## config.mk

```make
export PLATFORM = ihp-sg13g2
export DESIGN_NAME = cpu_run_ctrl_flat
export DESIGN_NICKNAME = d
export VERILOG_FILES = /design/src/rtl/cpu_ctrl_pkg.sv /design/src/rtl/cpu_run_ctrl_if.sv /design/src/rtl/cpu_run_ctrl_rate_div.sv /design/src/rtl/cpu_run_ctrl.sv /design/src/flat_wrapper.sv
export SDC_FILE = /design/constraint.sdc
export NUM_CORES = 1
export LEC_CHECK = 0
export ABC_CLOCK_PERIOD_IN_PS = 1200
export BUFFER_PORTS_ARGS = -buffer_cell sg13g2_buf_2
export CAP_MARGIN = 20
export CORE_MARGIN = 20
export CORE_UTILIZATION = 36
export CTS_BUF_LIST = sg13g2_buf_8
export CTS_CLUSTER_DIAMETER = 150
export DETAILED_ROUTE_END_ITERATION = 8
export PLACE_DENSITY = 0.82
export SETUP_SLACK_MARGIN = 0.15
export SYNTH_ARGS = -nofsm -noshare
export SYNTH_HDL_FRONTEND = slang
export SYNTH_SLANG_ARGS = --single-unit
export TNS_END_PERCENT = 1
```

## constraint.sdc

```tcl
create_clock -name clk -period 1.2 [get_ports clk]
set_input_delay 0.12 -clock clk [delete_from_list [all_inputs] [get_ports clk]]
set_output_delay 0.12 -clock clk [all_outputs]
set_load 0.01 [all_outputs]
```

## src/rtl/cpu_ctrl_pkg.sv

```systemverilog
// cpu_ctrl_pkg: shared definitions for the CPU run-control sequencer.
//   cpu_state_e : 2-bit run-control state (RUN, STEP, HALT; 2'd3 unused/illegal)
package cpu_ctrl_pkg;

  typedef enum logic [1:0] {
    ST_RUN  = 2'd0,
    ST_STEP = 2'd1,
    ST_HALT = 2'd2
  } cpu_state_e;

endpackage

```

## src/rtl/cpu_run_ctrl_if.sv

```systemverilog
// cpu_run_ctrl_if: board-side and PC-side signals of the run-control sequencer.
//   master : board/decode side, drives go/step_mode/halt_req/branch_ok/jmp/div
//   slave  : cpu_run_ctrl, drives enable/halted/state and the statistics counters
interface cpu_run_ctrl_if #(
  parameter int unsigned CNT_W = 32,
  parameter int unsigned DIV_W = 4
);
  logic             go;
  logic             step_mode;
  logic             halt_req;
  logic             branch_ok;
  logic             jmp;
  logic [DIV_W-1:0] div;
  logic             enable;
  logic             halted;
  logic [1:0]       state;
  logic [CNT_W-1:0] instr_cnt;
  logic [CNT_W-1:0] jmp_cnt;
  logic [CNT_W-1:0] branch_cnt;

  modport master (
    output go, step_mode, halt_req, branch_ok, jmp, div,
    input  enable, halted, state, instr_cnt, jmp_cnt, branch_cnt
  );

  modport slave (
    input  go, step_mode, halt_req, branch_ok, jmp, div,
    output enable, halted, state, instr_cnt, jmp_cnt, branch_cnt
  );
endinterface

```

## src/rtl/cpu_run_ctrl_rate_div.sv

```systemverilog
// rate_div: free-run rate divider for the PC.
//   clk, rst : clock, asynchronous active-low reset
//   clr      : hold the count at zero (asserted whenever the sequencer is not in RUN)
//   div      : tick once every div+1 cycles
//   tick     : combinational, high when the count has reached div
module rate_div #(
  parameter int unsigned DIV_W = 4
) (
  input  logic             clk,
  input  logic             rst,
  input  logic             clr,
  input  logic [DIV_W-1:0] div,
  output logic             tick
);
  logic [DIV_W-1:0] tick_cnt_q, tick_cnt_d;

  // >= rather than == so that lowering div mid-count ticks at once
  // instead of wrapping through the whole counter range.
  assign tick = (tick_cnt_q >= div);

  always_comb begin
    tick_cnt_d = tick_cnt_q + 1'b1;
    if (clr || tick) tick_cnt_d = '0;
  end

  always_ff @(posedge clk or negedge rst) begin
    if (!rst) tick_cnt_q <= '0;
    else      tick_cnt_q <= tick_cnt_d;
  end
endmodule

```

## src/rtl/cpu_run_ctrl.sv

```systemverilog
// cpu_run_ctrl: run-control sequencer for the single-cycle MIPS PC.
//   clk, rst : clock (rising edge), asynchronous active-low reset
//   bus      : cpu_run_ctrl_if.slave
//     go/step_mode/halt_req/branch_ok/jmp/div in; enable (PC write enable,
//     combinational), halted/state (registered), instr_cnt/jmp_cnt/branch_cnt out.
// Build option: define CPU_STATS_EN to build the saturating statistics
// counters; without it the three counter outputs are tied to zero.
module cpu_run_ctrl
  import cpu_ctrl_pkg::*;
#(
  parameter int unsigned CNT_W = 32,
  parameter int unsigned DIV_W = 4
) (
  input  logic           clk,
  input  logic           rst,
  cpu_run_ctrl_if.slave  bus
);
  cpu_state_e state_q, state_d;
  logic       halted_q, halted_d;
  logic       go_q, go_d;
  logic       go_pulse;
  logic       tick;
  logic       en_c;

  assign go_pulse = bus.go & ~go_q;
  assign go_d     = bus.go;

  rate_div #(.DIV_W(DIV_W)) u_rate_div (
    .clk  (clk),
    .rst  (rst),
    .clr  (state_q != ST_RUN),
    .div  (bus.div),
    .tick (tick)
  );

  always_comb begin
    state_d = state_q;
    en_c    = 1'b0;
    case (state_q)
      ST_RUN: begin
        en_c = tick & ~bus.halt_req;
        if (bus.halt_req)       state_d = ST_HALT;
        else if (bus.step_mode) state_d = ST_STEP;
      end
      ST_STEP: begin
        en_c = go_pulse & ~bus.halt_req;
        if (bus.halt_req)        state_d = ST_HALT;
        else if (!bus.step_mode) state_d = ST_RUN;
      end
      ST_HALT: begin
        // The resume press steps past the syscall even though decode
        // still reports it as a halt.
        en_c = go_pulse;
        if (go_pulse) state_d = bus.step_mode ? ST_STEP : ST_RUN;
      end
      default: state_d = ST_RUN;
    endcase
    halted_d = (state_d == ST_HALT);
  end

  always_ff @(posedge clk or negedge rst) begin
    if (!rst) begin
      state_q  <= ST_RUN;
      halted_q <= 1'b0;
      go_q     <= 1'b0;
    end else begin
      state_q  <= state_d;
      halted_q <= halted_d;
      go_q     <= go_d;
    end
  end

  // Reset holds state at RUN with the divider at zero, which would otherwise
  // tick with div=0; gate explicitly so the PC cannot move during reset.
  assign bus.enable = rst & en_c;
  assign bus.halted = halted_q;
  assign bus.state  = state_q;

`ifdef CPU_STATS_EN
  logic [CNT_W-1:0] instr_cnt_q, instr_cnt_d;
  logic [CNT_W-1:0] jmp_cnt_q, jmp_cnt_d;
  logic [CNT_W-1:0] branch_cnt_q, branch_cnt_d;

  always_comb begin
    instr_cnt_d  = instr_cnt_q;
    jmp_cnt_d    = jmp_cnt_q;
    branch_cnt_d = branch_cnt_q;
    if (bus.enable) begin
      if (instr_cnt_q != '1)                  instr_cnt_d  = instr_cnt_q + 1'b1;
      if (bus.jmp && (jmp_cnt_q != '1))       jmp_cnt_d    = jmp_cnt_q + 1'b1;
      if (bus.branch_ok && (branch_cnt_q != '1)) branch_cnt_d = branch_cnt_q + 1'b1;
    end
  end

  always_ff @(posedge clk or negedge rst) begin
    if (!rst) begin
      instr_cnt_q  <= '0;
      jmp_cnt_q    <= '0;
      branch_cnt_q <= '0;
    end else begin
      instr_cnt_q  <= instr_cnt_d;
      jmp_cnt_q    <= jmp_cnt_d;
      branch_cnt_q <= branch_cnt_d;
    end
  end

  assign bus.instr_cnt  = instr_cnt_q;
  assign bus.jmp_cnt    = jmp_cnt_q;
  assign bus.branch_cnt = branch_cnt_q;
`else
  logic unused_stats;
  assign unused_stats   = bus.jmp ^ bus.branch_ok;
  assign bus.instr_cnt  = '0;
  assign bus.jmp_cnt    = '0;
  assign bus.branch_cnt = '0;
`endif
endmodule

```

## src/flat_wrapper.sv

```systemverilog
// flat-port wrapper written by rule: the top's interface ports become plain ports
module cpu_run_ctrl_flat import cpu_ctrl_pkg::*;
#(
  parameter int unsigned CNT_W = 32,
  parameter int unsigned DIV_W = 4
)
  (clk, rst, bus_go, bus_step_mode, bus_halt_req, bus_branch_ok, bus_jmp, bus_div, bus_enable, bus_halted, bus_state, bus_instr_cnt, bus_jmp_cnt, bus_branch_cnt);
  cpu_run_ctrl_if #(.CNT_W(CNT_W), .DIV_W(DIV_W)) bus_i ();
  input  logic clk;
  input  logic rst;
  input wire logic [$bits(bus_i.go)-1:0] bus_go;
  input wire logic [$bits(bus_i.step_mode)-1:0] bus_step_mode;
  input wire logic [$bits(bus_i.halt_req)-1:0] bus_halt_req;
  input wire logic [$bits(bus_i.branch_ok)-1:0] bus_branch_ok;
  input wire logic [$bits(bus_i.jmp)-1:0] bus_jmp;
  input wire logic [$bits(bus_i.div)-1:0] bus_div;
  output wire logic [$bits(bus_i.enable)-1:0] bus_enable;
  output wire logic [$bits(bus_i.halted)-1:0] bus_halted;
  output wire logic [$bits(bus_i.state)-1:0] bus_state;
  output wire logic [$bits(bus_i.instr_cnt)-1:0] bus_instr_cnt;
  output wire logic [$bits(bus_i.jmp_cnt)-1:0] bus_jmp_cnt;
  output wire logic [$bits(bus_i.branch_cnt)-1:0] bus_branch_cnt;
  assign bus_i.go = bus_go;
  assign bus_i.step_mode = bus_step_mode;
  assign bus_i.halt_req = bus_halt_req;
  assign bus_i.branch_ok = bus_branch_ok;
  assign bus_i.jmp = bus_jmp;
  assign bus_i.div = bus_div;
  assign bus_enable = bus_i.enable;
  assign bus_halted = bus_i.halted;
  assign bus_state = bus_i.state;
  assign bus_instr_cnt = bus_i.instr_cnt;
  assign bus_jmp_cnt = bus_i.jmp_cnt;
  assign bus_branch_cnt = bus_i.branch_cnt;
  cpu_run_ctrl #(.CNT_W(CNT_W), .DIV_W(DIV_W)) u_core (.clk(clk), .rst(rst), .bus(bus_i));
endmodule
```

[Yosys cells after proc, flatten, opt, wreduce, memory -nomap -nowiden]
Index checks and enable logic that the tools add are counted.
Word-level totals
  word-level logic and storage cells: 27
  input bits: 11
  register bits: 8
  output and inout port bits: 100
Operators by class
  mux-type cells: 9
  $lt $le $gt $ge: 1
  reductions and logical operators: 3
  eq/ne operators: 3
  add/subtract/negate cells: 1
  bitwise gates (word level): 6
Operator list (count)
  2-bit two-way mux: 5
  2-bit one-hot mux with 3 select lines: 1
  4-bit by 1-bit adder with 4-bit output (second input constant): 1
  1-bit AND: 4
  2-bit equality test (second input constant): 2
  4-bit >= comparator: 1
  4-bit two-way mux: 1
  1-bit one-hot mux with 3 select lines: 1
  2-bit by 1-bit equality test with 1-bit output (second input constant): 1
  2-bit zero test: 1
  1-bit NOT: 2
  2-bit nonzero test: 1
  1-bit logical OR: 1
  1-bit two-way mux: 1

[Logic depth before layout (Yosys ltp)]
Gate-level depths: netlist of the first run.
  word-level depth: 5
  mapped depth: 5
  gate-level depth less buffers: 5

[Cells and area by module]
From an unflattened synthesis of the first run, not the netlist that was laid out.
Unflattened totals
  cells, all modules: 143
  area total of the unflattened synthesis: 1415.2 um^2
By module, submodules not included
  cpu_run_ctrl: area an instance 988.8 um^2, times used 1, sequential area each 147.0 um^2, cells each 116
  rate_div: area an instance 426.3 um^2, times used 1, sequential area each 196.0 um^2, cells each 27

[Worst setup path after synthesis of the first run]
OpenSTA, ideal clock, no wires.
  path kind: flip-flop to output port
  start point: reg u_core.u_rate_div.tick_cnt_q[2]
  end point: out bus_enable
  required time: 1.080 ns
  stages on the path, launching flop included: 6
  arrival time: 0.830 ns
  path slack: 0.250 ns
  buffers on the path: 0
  cell sequence: dfrbpq_1 > or2_1 > a221oi_1 > a221oi_1 > o21ai_1 > a21o_1
Between the ends
  longest elaborated chain between the ends: 4
Ends and longest elaborated chain
  from (decl): RTL line cpu_run_ctrl_rate_div.sv:15  | logic [DIV_W-1:0] tick_cnt_q, tick_cnt_d;
  from (signal assigned): RTL line cpu_run_ctrl_rate_div.sv:28  | else tick_cnt_q <= tick_cnt_d;
  4-bit >= comparator: RTL line cpu_run_ctrl_rate_div.sv:19  | assign tick = (tick_cnt_q >= div);
  1-bit AND: RTL line cpu_run_ctrl.sv:41  | en_c = tick & ~bus.halt_req;
  1-bit one-hot mux with 3 select lines: RTL line cpu_run_ctrl.sv:39  | case (state_q)
  1-bit AND: RTL line cpu_run_ctrl.sv:75  | assign bus.enable = rst & en_c;
  to (decl): RTL line flat_wrapper.sv:17  | output wire logic [$bits(bus_i.enable)-1:0] bus_enable;
No other way between the ends.

[Final worst setup path of the first run]
Ends and elaborated chain as after synthesis.

==> metrics.md, run 1 <==
| Metric | Value |
|---|---|
| Status | `completed` |
| Headroom to the max-slew limit | `0.941` |
| Cell count after synthesis | `140` |
| Finished layout cell area | `1610 um^2` |
| Post-place setup slack | `between 0.1 and 0.15 ns` |
| GRT Resource Usage Total | `0.0459` |
| Total of flip-flops plus latches after synthesis | `7` |
| Fin crit period | `1.18 ns` |
| Number of buffers added to fix hold violations after cts | `0` |
| Buffer levels on the longest clock path | `2` |
| Count of antenna-violating nets left after detailed routing | `0` |
| Antenna violations before repair | `0` |
| Number of setup violations in the final report | `0` |
| Clock input transition at the sequential cells of the worst setup and hold paths | `0.02 ns` |
| Critical path endpoint category | `output pin` |
| Wire length of the first global-routing pass | `4.85 mm` |
| Worst hold slack after final layout | `slightly above 0.09 ns` |
| Data required, critical path | `around 1.1 ns` |
| Number of buffers and inverters on the critical path | `2` |
| Gate family responsible for the most delay along the worst path | `compound AO/OA/AOI/OAI gates` |
| Static leakage power | `122 nW` |
| Layout area overhead | `15.3%` |
| Placed Cells | `152` |
| Metal2 layer wirelength in the final routing | `1.90 mm` |
| Distinct cell type count after synthesis | `21` |
| Clk root buf | `sg13g2_buf_8` |
| Diodes inserted | `0` |
| GR Overflow Total | `0` |
| Largest driver fanout on the critical path | `3` |
| Post-detailed-route DRC marker count | `0` |
| Power density relative to cell area | `about 480 nW/um^2` |
| Number of non-filler instances in the completed layout | `~160` |
| Worst-path cell chain | `or2_1, a221oi_1, a221oi_1, buf_2, o21ai_1, a21o_1, buf_2` |
| Via density | `3.03` |
| Metal3 WL | `1.81 mm` |
| Maximum number of pins on one net before global-route repair | `8` |
| Crit path arrival time | `1.06 ns` |
| TritonCTS clock tree | `built` |
| Area of the mapped netlist | `1400 um^2` |
| Total chip power | `around 0.00078 W` |
| Post-detailed-placement cell area | `1510 um^2` |
| Die height | `a little over 100 um` |
| Wire length per cell | `around 24 um` |
| Fraction of final layout cells sized beyond drive strength 1 | `0.139` |
| Worst setup SP type | `flop` |
| Vias in the first global route | `between 500 and 600` |
| Number of vias in the routed layout | `478` |
| DIE AREA | `10500 um^2` |
| Top Ports | `111` |
| Insertion delay to the later sink of the worst-skew pair | `0.12 ns` |
| Count of max-cap constraint violations | `0` |
| Initial Utilization | `0.399` |
| CTS Sinks | `7` |
| Die outline width | `102 um` |
| Unrepaired setup endpoints after global routing | `true` |
| Slowest cell on crit path | `sg13g2_dfrbpq_2` |
| Drt initial violations | `15` |
| Count of input and output buffers | `12` |
| Worst min-delay path class | `in -> reg` |
| Yosys warns | `1` |
| Core area | `3510 um^2` |
| Path type of the worst setup path | `reg -> out` |
| Detailed-placement wirelength estimate | `around 3.5 mm` |
| Number of H-tree levels | `1` |
| Floorplan row count | `15` |
| Critical Path Max Stage Delay | `roughly 0.18 ns` |
| Share of the clock period used by the worst path | `0.982` |
| Post-synthesis sequential area ratio | `0.245` |
| Setup slack after layout | `roughly 0.021 ns` |
| VDD IR max | `2970 uV` |
| First-pass iteration count of the detailed router | `4` |
| Final hold violation count | `0` |
| Last weighted congestion value of the routability-driven placer | `0.619` |
| Final-stage net count | `170` |
| Worst Skew | `0.000679 ns` |
| Number of buffers created by CTS | `3` |
| Number of well-tap cells placed | `0` |
| Sum of Metal4 wire segment lengths after detailed routing | `5 um` |
| Pins Over Slew Limit | `0` |
| Worst-Margin Slew | `0.149 ns` |
| Final wirelength | `3.72 mm` |
| Pins over their fanout limit | `0` |
| Post-Synthesis Mean Instance Area | `10.0 um^2` |
| Highest clock rate | `848 MHz` |
synth_stat cells:
library cell	number	area share
sg13g2_xnor2_1	2	0.021
sg13g2_nor2b_2	1	0.0091
sg13g2_or2_1	2	0.013
sg13g2_a221oi_1	2	0.021
sg13g2_tielo	1	0.0052
sg13g2_nand2b_1	1	0.0065
sg13g2_nor2_1	5	0.026
sg13g2_nand3b_1	1	0.0091
sg13g2_nand2b_2	1	0.010
sg13g2_nand2_1	5	0.026
sg13g2_a21oi_1	1	0.0065
sg13g2_xor2_1	2	0.021
sg13g2_buf_1	97	0.50
sg13g2_a21o_1	1	0.0091
sg13g2_nand3_1	1	0.0065
sg13g2_nor3_1	1	0.0065
sg13g2_inv_1	3	0.012
sg13g2_o21ai_1	3	0.019
sg13g2_mux2_1	1	0.013
sg13g2_dfrbpq_1	7	0.24
sg13g2_nor2b_1	2	0.013
logic make-up (layout without fill, tap and decap cells):
| group | Yosys count | after routing | share of synthesized area |
|---|---|---|---|
| flops | 7 | 7 | 0.245 |
| buf+inv | 100 | 23 | 0.514 |
| compound gates | 7 | 7 | 0.0557 |
| mux | 1 | 1 | 0.0130 |
| other cells | 1 | 96 | 0.00518 |
| xor+xnor | 4 | 4 | 0.0415 |
| simple gates | 20 | 20 | 0.126 |
cell usage in the layout, fill, tap and decap left out, types with 2 or more instances in the layout:
cell type	synthesis	final
sg13g2_buf_8	0	3
sg13g2_a221oi_1	2	2
sg13g2_nor2b_1	2	2
sg13g2_dfrbpq_2	0	3
sg13g2_dfrbpq_1	7	4
sg13g2_or2_1	2	2
sg13g2_o21ai_1	3	3
sg13g2_buf_2	0	13
sg13g2_buf_1	97	3
sg13g2_xnor2_1	2	2
sg13g2_inv_1	3	4
sg13g2_xor2_1	2	2
sg13g2_nand2_1	5	5
sg13g2_nor2_1	5	5
sg13g2_tielo	1	96
flip-flops by register name, indices dropped and copies added, names as in the netlist:
register and count:
u_core.bus.state 1, u_core.u_rate_div.tick_cnt_q 4, u_core.bus.halted 1, u_core.go_q 1
repair_timing:
| item | in CTS | in global routing |
|---|---|---|
| pin swaps | 5 | 3 |
| gates resized for setup | 1 | 3 |
| cloned | 0 | 0 |
| setup endpoints to repair | 1 | 1 |
| setup buffers | 1 | 1 |
routing by layer:
| metal | vias up | global-route usage | part of all wire |
|---|---|---|---|
| Metal5 | - | 0 | 0 |
| Metal1 | 281 | - | - |
| Metal2 | 195 | 0.112 | 0.51 |
| Metal3 | 2 | 0.0759 | 0.49 |
| Metal4 | 0 | 0 | 0.0013 |
report_power, final:
group	internal [W]	switching, W	total (W)
combinational	0.0000477	0.000117	0.000165
sequential	0.000350	0.0000189	0.000368
clock	0.000186	0.0000629	0.000249
total	0.000583	0.000199	0.000782
area by class of cell:
cell class              instances  area, um^2
fillers                       223        1900
tie cells                      96         697
flip-flops and latches          7         348
multi-input cells              32         337
repair buffers                 16         140
clock buffers                   3        70.8
inverters                       3        16.3
clock inverters                 1        5.44
per-stage QoR:
stage | TNS (ns) | utilization
2_1_floorplan | 0 | -
3_3_place_gp | 0 | 0.430
3_5_place_dp | 0 | 0.430
4_1_cts | 0 | 0.455
5_1_grt | -0.0435 | 0.460
6_report | 0 | 0.460
path summary, 6_finish.rpt:
check                           cells after the start                         endpoint  slack [ns]                            start
worst max register to register                      8  u_core.u_rate_div.tick_cnt_q[1]        0.23  u_core.u_rate_div.tick_cnt_q[2]
max in group asynchronous                           2                u_core.bus.halted        0.82                              rst
min in group asynchronous                           1                      u_core.go_q        0.19                              rst
worst max-delay path                                7                       bus_enable        0.02  u_core.u_rate_div.tick_cnt_q[2]
worst min-delay path                                1                      u_core.go_q        0.09                           bus_go
worst min register to register                      1  u_core.u_rate_div.tick_cnt_q[0]        0.28  u_core.u_rate_div.tick_cnt_q[0]
worst register-to-register path: stages (launching register included):
cell and delay, ns:
sg13g2_dfrbpq_2 0.18, sg13g2_buf_1 0.09, sg13g2_nand2b_1 0.06, sg13g2_o21ai_1 0.05, sg13g2_a221oi_1 0.13, sg13g2_buf_2 0.12, sg13g2_buf_1 0.08, sg13g2_nand2b_2 0.07
sg13g2_nor2_1 0.06
Note: power is estimated with default switching activity, not from simulation.
==> run 2, diff against run 1 <==
==> constraint.sdc (replaced) <==
create_clock -name clk -period 1.2 [get_ports clk]
set_input_delay 0.12 -clock clk [delete_from_list [all_inputs] [get_ports clk]]
set_output_delay 0.12 -clock clk [all_outputs]
set_load 0.02 [all_outputs]
==> run 2 against run 1 <==
Sequential share of layout area down 0.21 points. Via count grew 1.0%. Non-clock buffer count is the same. Register-to-register slack is essentially flat. Flip-flop and latch count is the same. Global-route usage is 0.13 points higher. Worst setup slack improved by 0.0073 ns. Clock-buffer cell count did not move. Critical path type unchanged. Highest routed layer unchanged.
==> metrics.md, run 2 (synthesis gave the netlist of run 1 again) <==
| Metric | Value |
|---|---|
| Wire length per cell | `approximately 23 um` |
| Sum of Metal4 wire segment lengths after detailed routing | `11 um` |
| CTS Sinks | `7` |
| TritonCTS clock tree | `built` |
| Post-detailed-route DRC marker count | `0` |
| Worst-path cell chain | `or2_1, a221oi_1, a221oi_1, buf_2, o21ai_1, a21o_1, buf_8` |
| Last weighted congestion value of the routability-driven placer | `0.618` |
| Number of well-tap cells placed | `0` |
| Most frequent cells in the layout | `sg13g2_tielo (96), sg13g2_buf_2 (13), sg13g2_nand2_1 (5), sg13g2_nor2_1 (5), sg13g2_dfrbpq_1 (5)` |
| Largest register FFs | `4` |
| Most flop-heavy register | `u_core.u_rate_div.tick_cnt_q` |
| Pins over their fanout limit | `0` |
| Count of max-cap constraint violations | `0` |
| Post-place setup slack | `0.107 ns` |
| Top Ports | `111` |
| Pins Over Slew Limit | `0` |
| GR Overflow Total | `0` |
| Maximum number of pins on one net before global-route repair | `8` |
| Die height | `102 um` |
| GRT Resource Usage Total | `0.0472` |
| Static leakage power | `123 nW` |
| Count of input and output buffers | `12` |
| Die outline width | `102 um` |
| Worst setup SP type | `flop` |
| Slowest cell on crit path | `sg13g2_dfrbpq_2` |
| Clock input transition at the sequential cells of the worst setup and hold paths | `0.02 ns` |
| Detailed-placement wirelength estimate | `3.42 mm` |
| Largest driver fanout on the critical path | `3` |
| Metal3 WL | `roughly 1.8 mm` |
| Vias in the first global route | `550` |
| Initial Utilization | `0.399` |
| Critical path endpoint category | `output pin` |
| Drt initial violations | `8` |
| Worst min-delay path class | `in -> reg` |
| Number of H-tree levels | `1` |
| Worst Skew | `0.000875 ns` |
| Insertion delay to the later sink of the worst-skew pair | `between 0.1 and 0.15 ns` |
| Count of antenna-violating nets left after detailed routing | `0` |
| Number of buffers added to fix hold violations after cts | `0` |
| Power density relative to cell area | `roughly 520 nW/um^2` |
| Via density | `3.06` |
| Final hold violation count | `0` |
| DIE AREA | `10500 um^2` |
| Highest clock rate | `about 850 MHz` |
| Floorplan row count | `15` |
| Gate family responsible for the most delay along the worst path | `compound AO/OA/AOI/OAI gates` |
| VDD IR max | `2390 uV` |
| Antenna violations before repair | `0` |
| Total chip power | `0.000850 W` |
| Buffer levels on the longest clock path | `2` |
| Setup slack after layout | `0.0285 ns` |
| Core area | `3510 um^2` |
| Layout area overhead | `15.8%` |
| Number of setup violations in the final report | `0` |
| Headroom to the max-slew limit | `0.941` |
| Worst-Margin Slew | `0.148 ns` |
| Path type of the worst setup path | `reg -> out` |
| Final-stage net count | `170` |
| Number of buffers created by CTS | `3` |
| Share of the clock period used by the worst path | `0.976` |
| Critical Path Max Stage Delay | `between 0.15 and 0.2 ns` |
| CP most frequent cell | `sg13g2_a221oi_1` |
| Clk root buf | `sg13g2_buf_8` |
| Metal2 layer wirelength in the final routing | `1.85 mm` |
| Final wirelength | `around 3.7 mm` |
| Crit path arrival time | `approximately 1.1 ns` |
| Data required, critical path | `roughly 1.1 ns` |
| Number of buffers and inverters on the critical path | `2` |
| Unrepaired setup endpoints after global routing | `true` |
| Number of vias in the routed layout | `483` |
| Status | `completed` |
| Wire length of the first global-routing pass | `4.92 mm` |
| Diodes inserted | `0` |
| Fin crit period | `1.17 ns` |
| Most frequent standard cell in the layout excluding fill and tap cells | `sg13g2_tielo` |
| Fraction of final layout cells sized beyond drive strength 1 | `0.133` |
| First-pass iteration count of the detailed router | `4` |
run 2: cell types whose count changed in the layout (fill, tap and decap cells not counted):
cell | before | now
sg13g2_dfrbpq_1 | 4 | 5
sg13g2_dfrbpq_2 | 3 | 2
sg13g2_nor3_1 | 0 | 1
sg13g2_nor3_2 | 1 | 0
sg13g2_buf_1 | 3 | 2
sg13g2_buf_8 | 3 | 4
run 2: timing repair:
item | in CTS | in global routing
setup endpoints to repair | 1 | 4
pin swaps | 5 | 1
setup buffers | 2 | 0
gates resized for setup | 2 | 1
cloned | 0 | 0
run 2: worst paths after layout:
kind	startpoint	endpoint	slack [ns]	cells after the start
setup / recovery	u_core.u_rate_div.tick_cnt_q[2]	bus_enable	0.03	7
hold / removal	bus_go	u_core.go_q	0.09	1
setup reg to reg	u_core.u_rate_div.tick_cnt_q[0]	u_core.u_rate_div.tick_cnt_q[3]	0.23	7
hold reg to reg	u_core.u_rate_div.tick_cnt_q[0]	u_core.u_rate_div.tick_cnt_q[0]	0.33	1
max in group asynchronous	rst	u_core.bus.halted	0.82	2
min in group asynchronous	rst	u_core.go_q	0.19	1
run 2: layout make-up:
type / instances / area [um^2]
repair buffers: 16 / 156
tie cells: 96 / 697
fillers: 213 / 1890
clock inverters: 1 / 5.44
multi-input cells: 32 / 330
flip-flops and latches: 7 / 347
inverters: 3 / 16.3
clock buffers: 3 / 70.8
run 2: worst register-to-register path, stage delays in order (launching register included):
cell and delay (ns):
sg13g2_dfrbpq_1 0.22, sg13g2_nor2b_2 0.07, sg13g2_a221oi_1 0.08, sg13g2_a221oi_1 0.16, sg13g2_buf_2 0.12, sg13g2_buf_1 0.08
sg13g2_nand2b_2 0.07, sg13g2_nor2_1 0.06
run 2: through the flow:
stage                     cells  hold WS [ns]  cell area, um^2  utilization  TNS, ns
after floorplan             235         0.152             2090            -        0
after global placement      152         0.217             1510        0.430        0
after detailed placement    152         0.217             1510        0.430        0
after CTS                   158        0.0908             1620        0.461        0
after global routing        158        0.0904             1620        0.462  -0.0612
final                       158        0.0921             1620        0.462        0
run 2: power by group:
part | internal, W | switching [W]
Combinational | 0.0000511 | 0.000180
Sequential | 0.000348 | 0.0000199
Clock | 0.000186 | 0.0000656
Total | 0.000585 | 0.000265
run 2: per-layer routing:
layer   share of wire  vias up  GRT usage
Metal5              0        -          0
Metal4         0.0030        0          0
Metal3           0.50        2     0.0783
Metal2           0.50      199      0.115
Metal1              -      282          -
==> run 3, diff against run 2 <==
--- a/config.mk
+++ b/config.mk
@@ -5,7 +5,6 @@
 export SDC_FILE = /design/constraint.sdc
 export NUM_CORES = 1
 export LEC_CHECK = 0
-export ABC_CLOCK_PERIOD_IN_PS = 1200
 export BUFFER_PORTS_ARGS = -buffer_cell sg13g2_buf_2
 export CAP_MARGIN = 20
 export CORE_MARGIN = 20
@@ -13,9 +12,10 @@
 export CTS_BUF_LIST = sg13g2_buf_8
 export CTS_CLUSTER_DIAMETER = 150
 export DETAILED_ROUTE_END_ITERATION = 8
-export PLACE_DENSITY = 0.82
+export PLACE_DENSITY = 0.81
 export SETUP_SLACK_MARGIN = 0.15
 export SYNTH_ARGS = -nofsm -noshare
 export SYNTH_HDL_FRONTEND = slang
+export SYNTH_HIERARCHICAL = 1
 export SYNTH_SLANG_ARGS = --single-unit
 export TNS_END_PERCENT = 1
==> run 3 against run 2 <==
The flow now finishes with violations (setup timing). Via count increased by 0.21%. Synthesized cell count up 2.1%. Die area rose by 0.64%. Clock skew is essentially flat. Cell count grew 1.9%. Worst hold slack improved by 0.0045 ns. Critical path type unchanged.
==> metrics.md, run 3 <==
| Metric | Value |
|---|---|
| Layout area overhead | `14.7%` |
| Critical Path Max Stage Delay | `0.18 ns` |
| Worst-Margin Slew | `roughly 0.24 ns` |
| Post-Synthesis Mean Instance Area | `~9.9 um^2` |
| Floorplan row count | `15` |
| Number of buffers created by CTS | `3` |
| GRT Resource Usage Total | `0.0486` |
| Register-to-register path setup slack | `about 0.22 ns` |
| Power density relative to cell area | `631 nW/um^2` |
| GR Overflow Total | `0` |
| Top Ports | `111` |
| Drt initial violations | `22` |
| Most used DFF post-synth | `sg13g2_dfrbpq_1` |
| Count of antenna-violating nets left after detailed routing | `0` |
| Headroom to the max-slew limit | `0.905` |
| Most used standard cells in the synthesized netlist | `sg13g2_buf_1 (97), sg13g2_dfrbpq_1 (7), sg13g2_inv_1 (5)` |
| Most frequent cells in the layout | `sg13g2_tielo (96), sg13g2_buf_2 (13), sg13g2_inv_1 (6)` |
| Number of well-tap cells placed | `0` |
| Clk root buf | `sg13g2_buf_8` |
| Number of buffers added to fix hold violations after cts | `0` |
| CP most frequent cell | `sg13g2_a22oi_1` |
| Pins Over Slew Limit | `0` |
| Wire length of the first global-routing pass | `just over 5 mm` |
| Largest driver fanout on the critical path | `3` |
| Diodes inserted | `0` |
| Slowest cell on crit path | `sg13g2_dfrbpq_2` |
| Most frequent standard cell in the layout excluding fill and tap cells | `sg13g2_tielo` |
| Static leakage power | `between 100 and 150 nW` |
| Largest register FFs | `4` |
| Insertion delay to the later sink of the worst-skew pair | `0.12 ns` |
| Vias in the first global route | `just under 600` |
| Post-synthesis sequential area ratio | `0.242` |
| Sum of Metal4 wire segment lengths after detailed routing | `0 um` |
| Crit Reg-Reg Startpoint | `u_core/u_rate_div/tick_cnt_q[2]` |
| Final-stage net count | `approximately 170` |
| Final core area utilization | `0.459` |
| First-pass iteration count of the detailed router | `3` |
| Highest clock rate | `827 MHz` |
| Path type of the worst setup path | `reg -> out` |
| CP startpoint | `u_core/u_rate_div/tick_cnt_q[2]` |
| Area of the mapped netlist | `1420 um^2` |
| CTS Sinks | `7` |
| Count of input and output buffers | `12` |
| Hold path start | `bus_go` |
| Fin crit period | `1.21 ns` |
| Distinct cell type count after synthesis | `18` |
| Core area | `3540 um^2` |
| Worst Skew | `0.000386 ns` |
| Cell count after synthesis | `143` |
| Final hold violation count | `0` |
| Setup slack after layout | `-0.00877 ns` |
| Crit path arrival time | `approximately 1.1 ns` |
| Worst R2R End | `u_core/u_rate_div/tick_cnt_q[2]` |
| Last weighted congestion value of the routability-driven placer | `a little over 0.6` |
| Path depth of the worst reg2reg path | `6` |
| Worst min-delay path class | `in -> reg` |
| Endpoint of the worst hold path | `u_core/go_q` |
| Initial Utilization | `0.400` |
| Detailed-placement wirelength estimate | `3.55 mm` |
| Cell types with the largest area share after synthesis | `sg13g2_buf_1 (50%), sg13g2_dfrbpq_1 (24%), sg13g2_nand2b_1 (2.6%)` |
| Worst setup SP type | `flop` |
| Number of setup violations in the final report | `1` |
| DIE AREA | `10500 um^2` |
| Number of vias in the routed layout | `slightly below 500` |
| Fraction of final layout cells sized beyond drive strength 1 | `0.130` |
| Failing checks | `setup timing` |
| VDD IR max | `2690 uV` |
| Buffer levels on the longest clock path | `2` |
| Via density | `3.01` |
| Share of the clock period used by the worst path | `1.01` |
| Yosys warns | `5` |
| TritonCTS clock tree | `built` |
| Die height | `103 um` |
| Metal3 WL | `about 1.9 mm` |
| Final wirelength | `3.79 mm` |
| Antenna violations before repair | `0` |
| Status | `finished with violations` |
| Share of the synthesized area in the top cell type | `0.497` |
| Worst-path cell chain | `or2_1, a221oi_1, a22oi_1, inv_1, nor2b_2, a22oi_1, a21oi_1, buf_2` |
| Unrepaired setup endpoints after global routing | `true` |
| Metal2 layer wirelength in the final routing | `1.94 mm` |
| Number of H-tree levels | `1` |
| Count of cells along the worst hold path | `1` |
| Most flop-heavy register | `u_core/u_rate_div/tick_cnt_q` |
| Clock input transition at the sequential cells of the worst setup and hold paths | `0.02 ns` |
| Critical path endpoint category | `output pin` |
| Post-detailed-route DRC marker count | `0` |
| Most frequent cell after synthesis | `sg13g2_buf_1` |
| Die outline width | `103 um` |
| Pins over their fanout limit | `0` |
| Count of max-cap constraint violations | `0` |
| Total chip power | `0.00102 W` |
| Fill cell instance count of the final layout | `between 200 and 250` |
| Total of flip-flops plus latches after synthesis | `7` |
| Maximum number of pins on one net before global-route repair | `9` |
| Data required, critical path | `1.08 ns` |
| Yosys top cell by area | `sg13g2_buf_1` |
| Wire length per cell | `23.5 um` |
[run 3: cell count changes after synthesis, sizes merged, moves of 2 or more]
| cell | delta |
|---|---|
| a22oi | +2 |
| and2 | +3 |
| inv | +2 |
| nand2 | -2 |
| nand2b | +2 |
| nor2 | -3 |
| nor2b | +3 |
[run 3: worst max-delay path: cells and delay by family, from the launching register on]
family / cells / cell delay, ns
and+or+nand+nor: 2 / 0.19
buffers and inverters: 2 / 0.15
AOI/OAI and AO/OA: 4 / 0.43
DFF: 1 / 0.18
[run 3: worst max path at each step]
| stage | to | cells past startpoint |
|---|---|---|
| final | bus_enable | 8 |
| after global routing | bus_enable | 8 |
| after CTS | bus_enable | 8 |
| after detailed placement | bus_enable | 9 |
| after global placement | bus_enable | 9 |
| after floorplan | bus_enable | 7 |
[run 3: metal layers]
layer,share of wire,vias to the layer above,GRT usage
Metal5,0,-,0
Metal4,0,0,0
Metal3,0.49,0,0.0807
Metal2,0.51,196,0.118
Metal1,-,288,-
[run 3: area by class of cell]
class | count | area, um^2 | area share
Tie cell | 96 | 697 | 0.429
Sequential cell | 7 | 347 | 0.213
Multi-Input combinational cell | 33 | 337 | 0.208
Timing Repair Buffer | 16 | 140 | 0.0860
Clock buffer | 3 | 70.8 | 0.0436
Inverter | 5 | 27.2 | 0.0168
Clock inverter | 1 | 5.44 | 0.00335
[run 3: through the flow]
stage	hold WS, ns	setup slack, ns	instance area, um^2	TNS (ns)	std cells
finish	0.0966	-0.00877	1620	-0.00877	161
global route	0.0937	-0.137	1620	-0.137	161
CTS	0.0944	-0.000536	1620	-0.000536	161
detailed placement	0.222	0.0915	1520	0	155
global placement	0.219	0.104	1520	0	155
floorplan	0.152	0.158	2100	0	238
[run 3: repair_timing]
action                                 CTS  global route
setup buffers                            2             0
resized for setup                        2             2
setup endpoints to repair                1             5
pin swaps                                5             9
cloned                                   0             0
endpoints found under the hold margin    0             0
[run 3: where the power goes]
part | internal, W | switching (W)
clock | 0.000186 | 0.0000655
sequential | 0.000397 | 0.0000352
combinational | 0.000104 | 0.000237
[run 3: kinds of logic (layout without fill, tap and decap cells)]
group	Yosys count	after routing	synth area share
buf+inv	102	25	0.517
simple gates	21	21	0.133
compound gates	8	8	0.0615
flops	7	7	0.242
xor+xnor	4	4	0.0410
other cells	1	96	0.00513
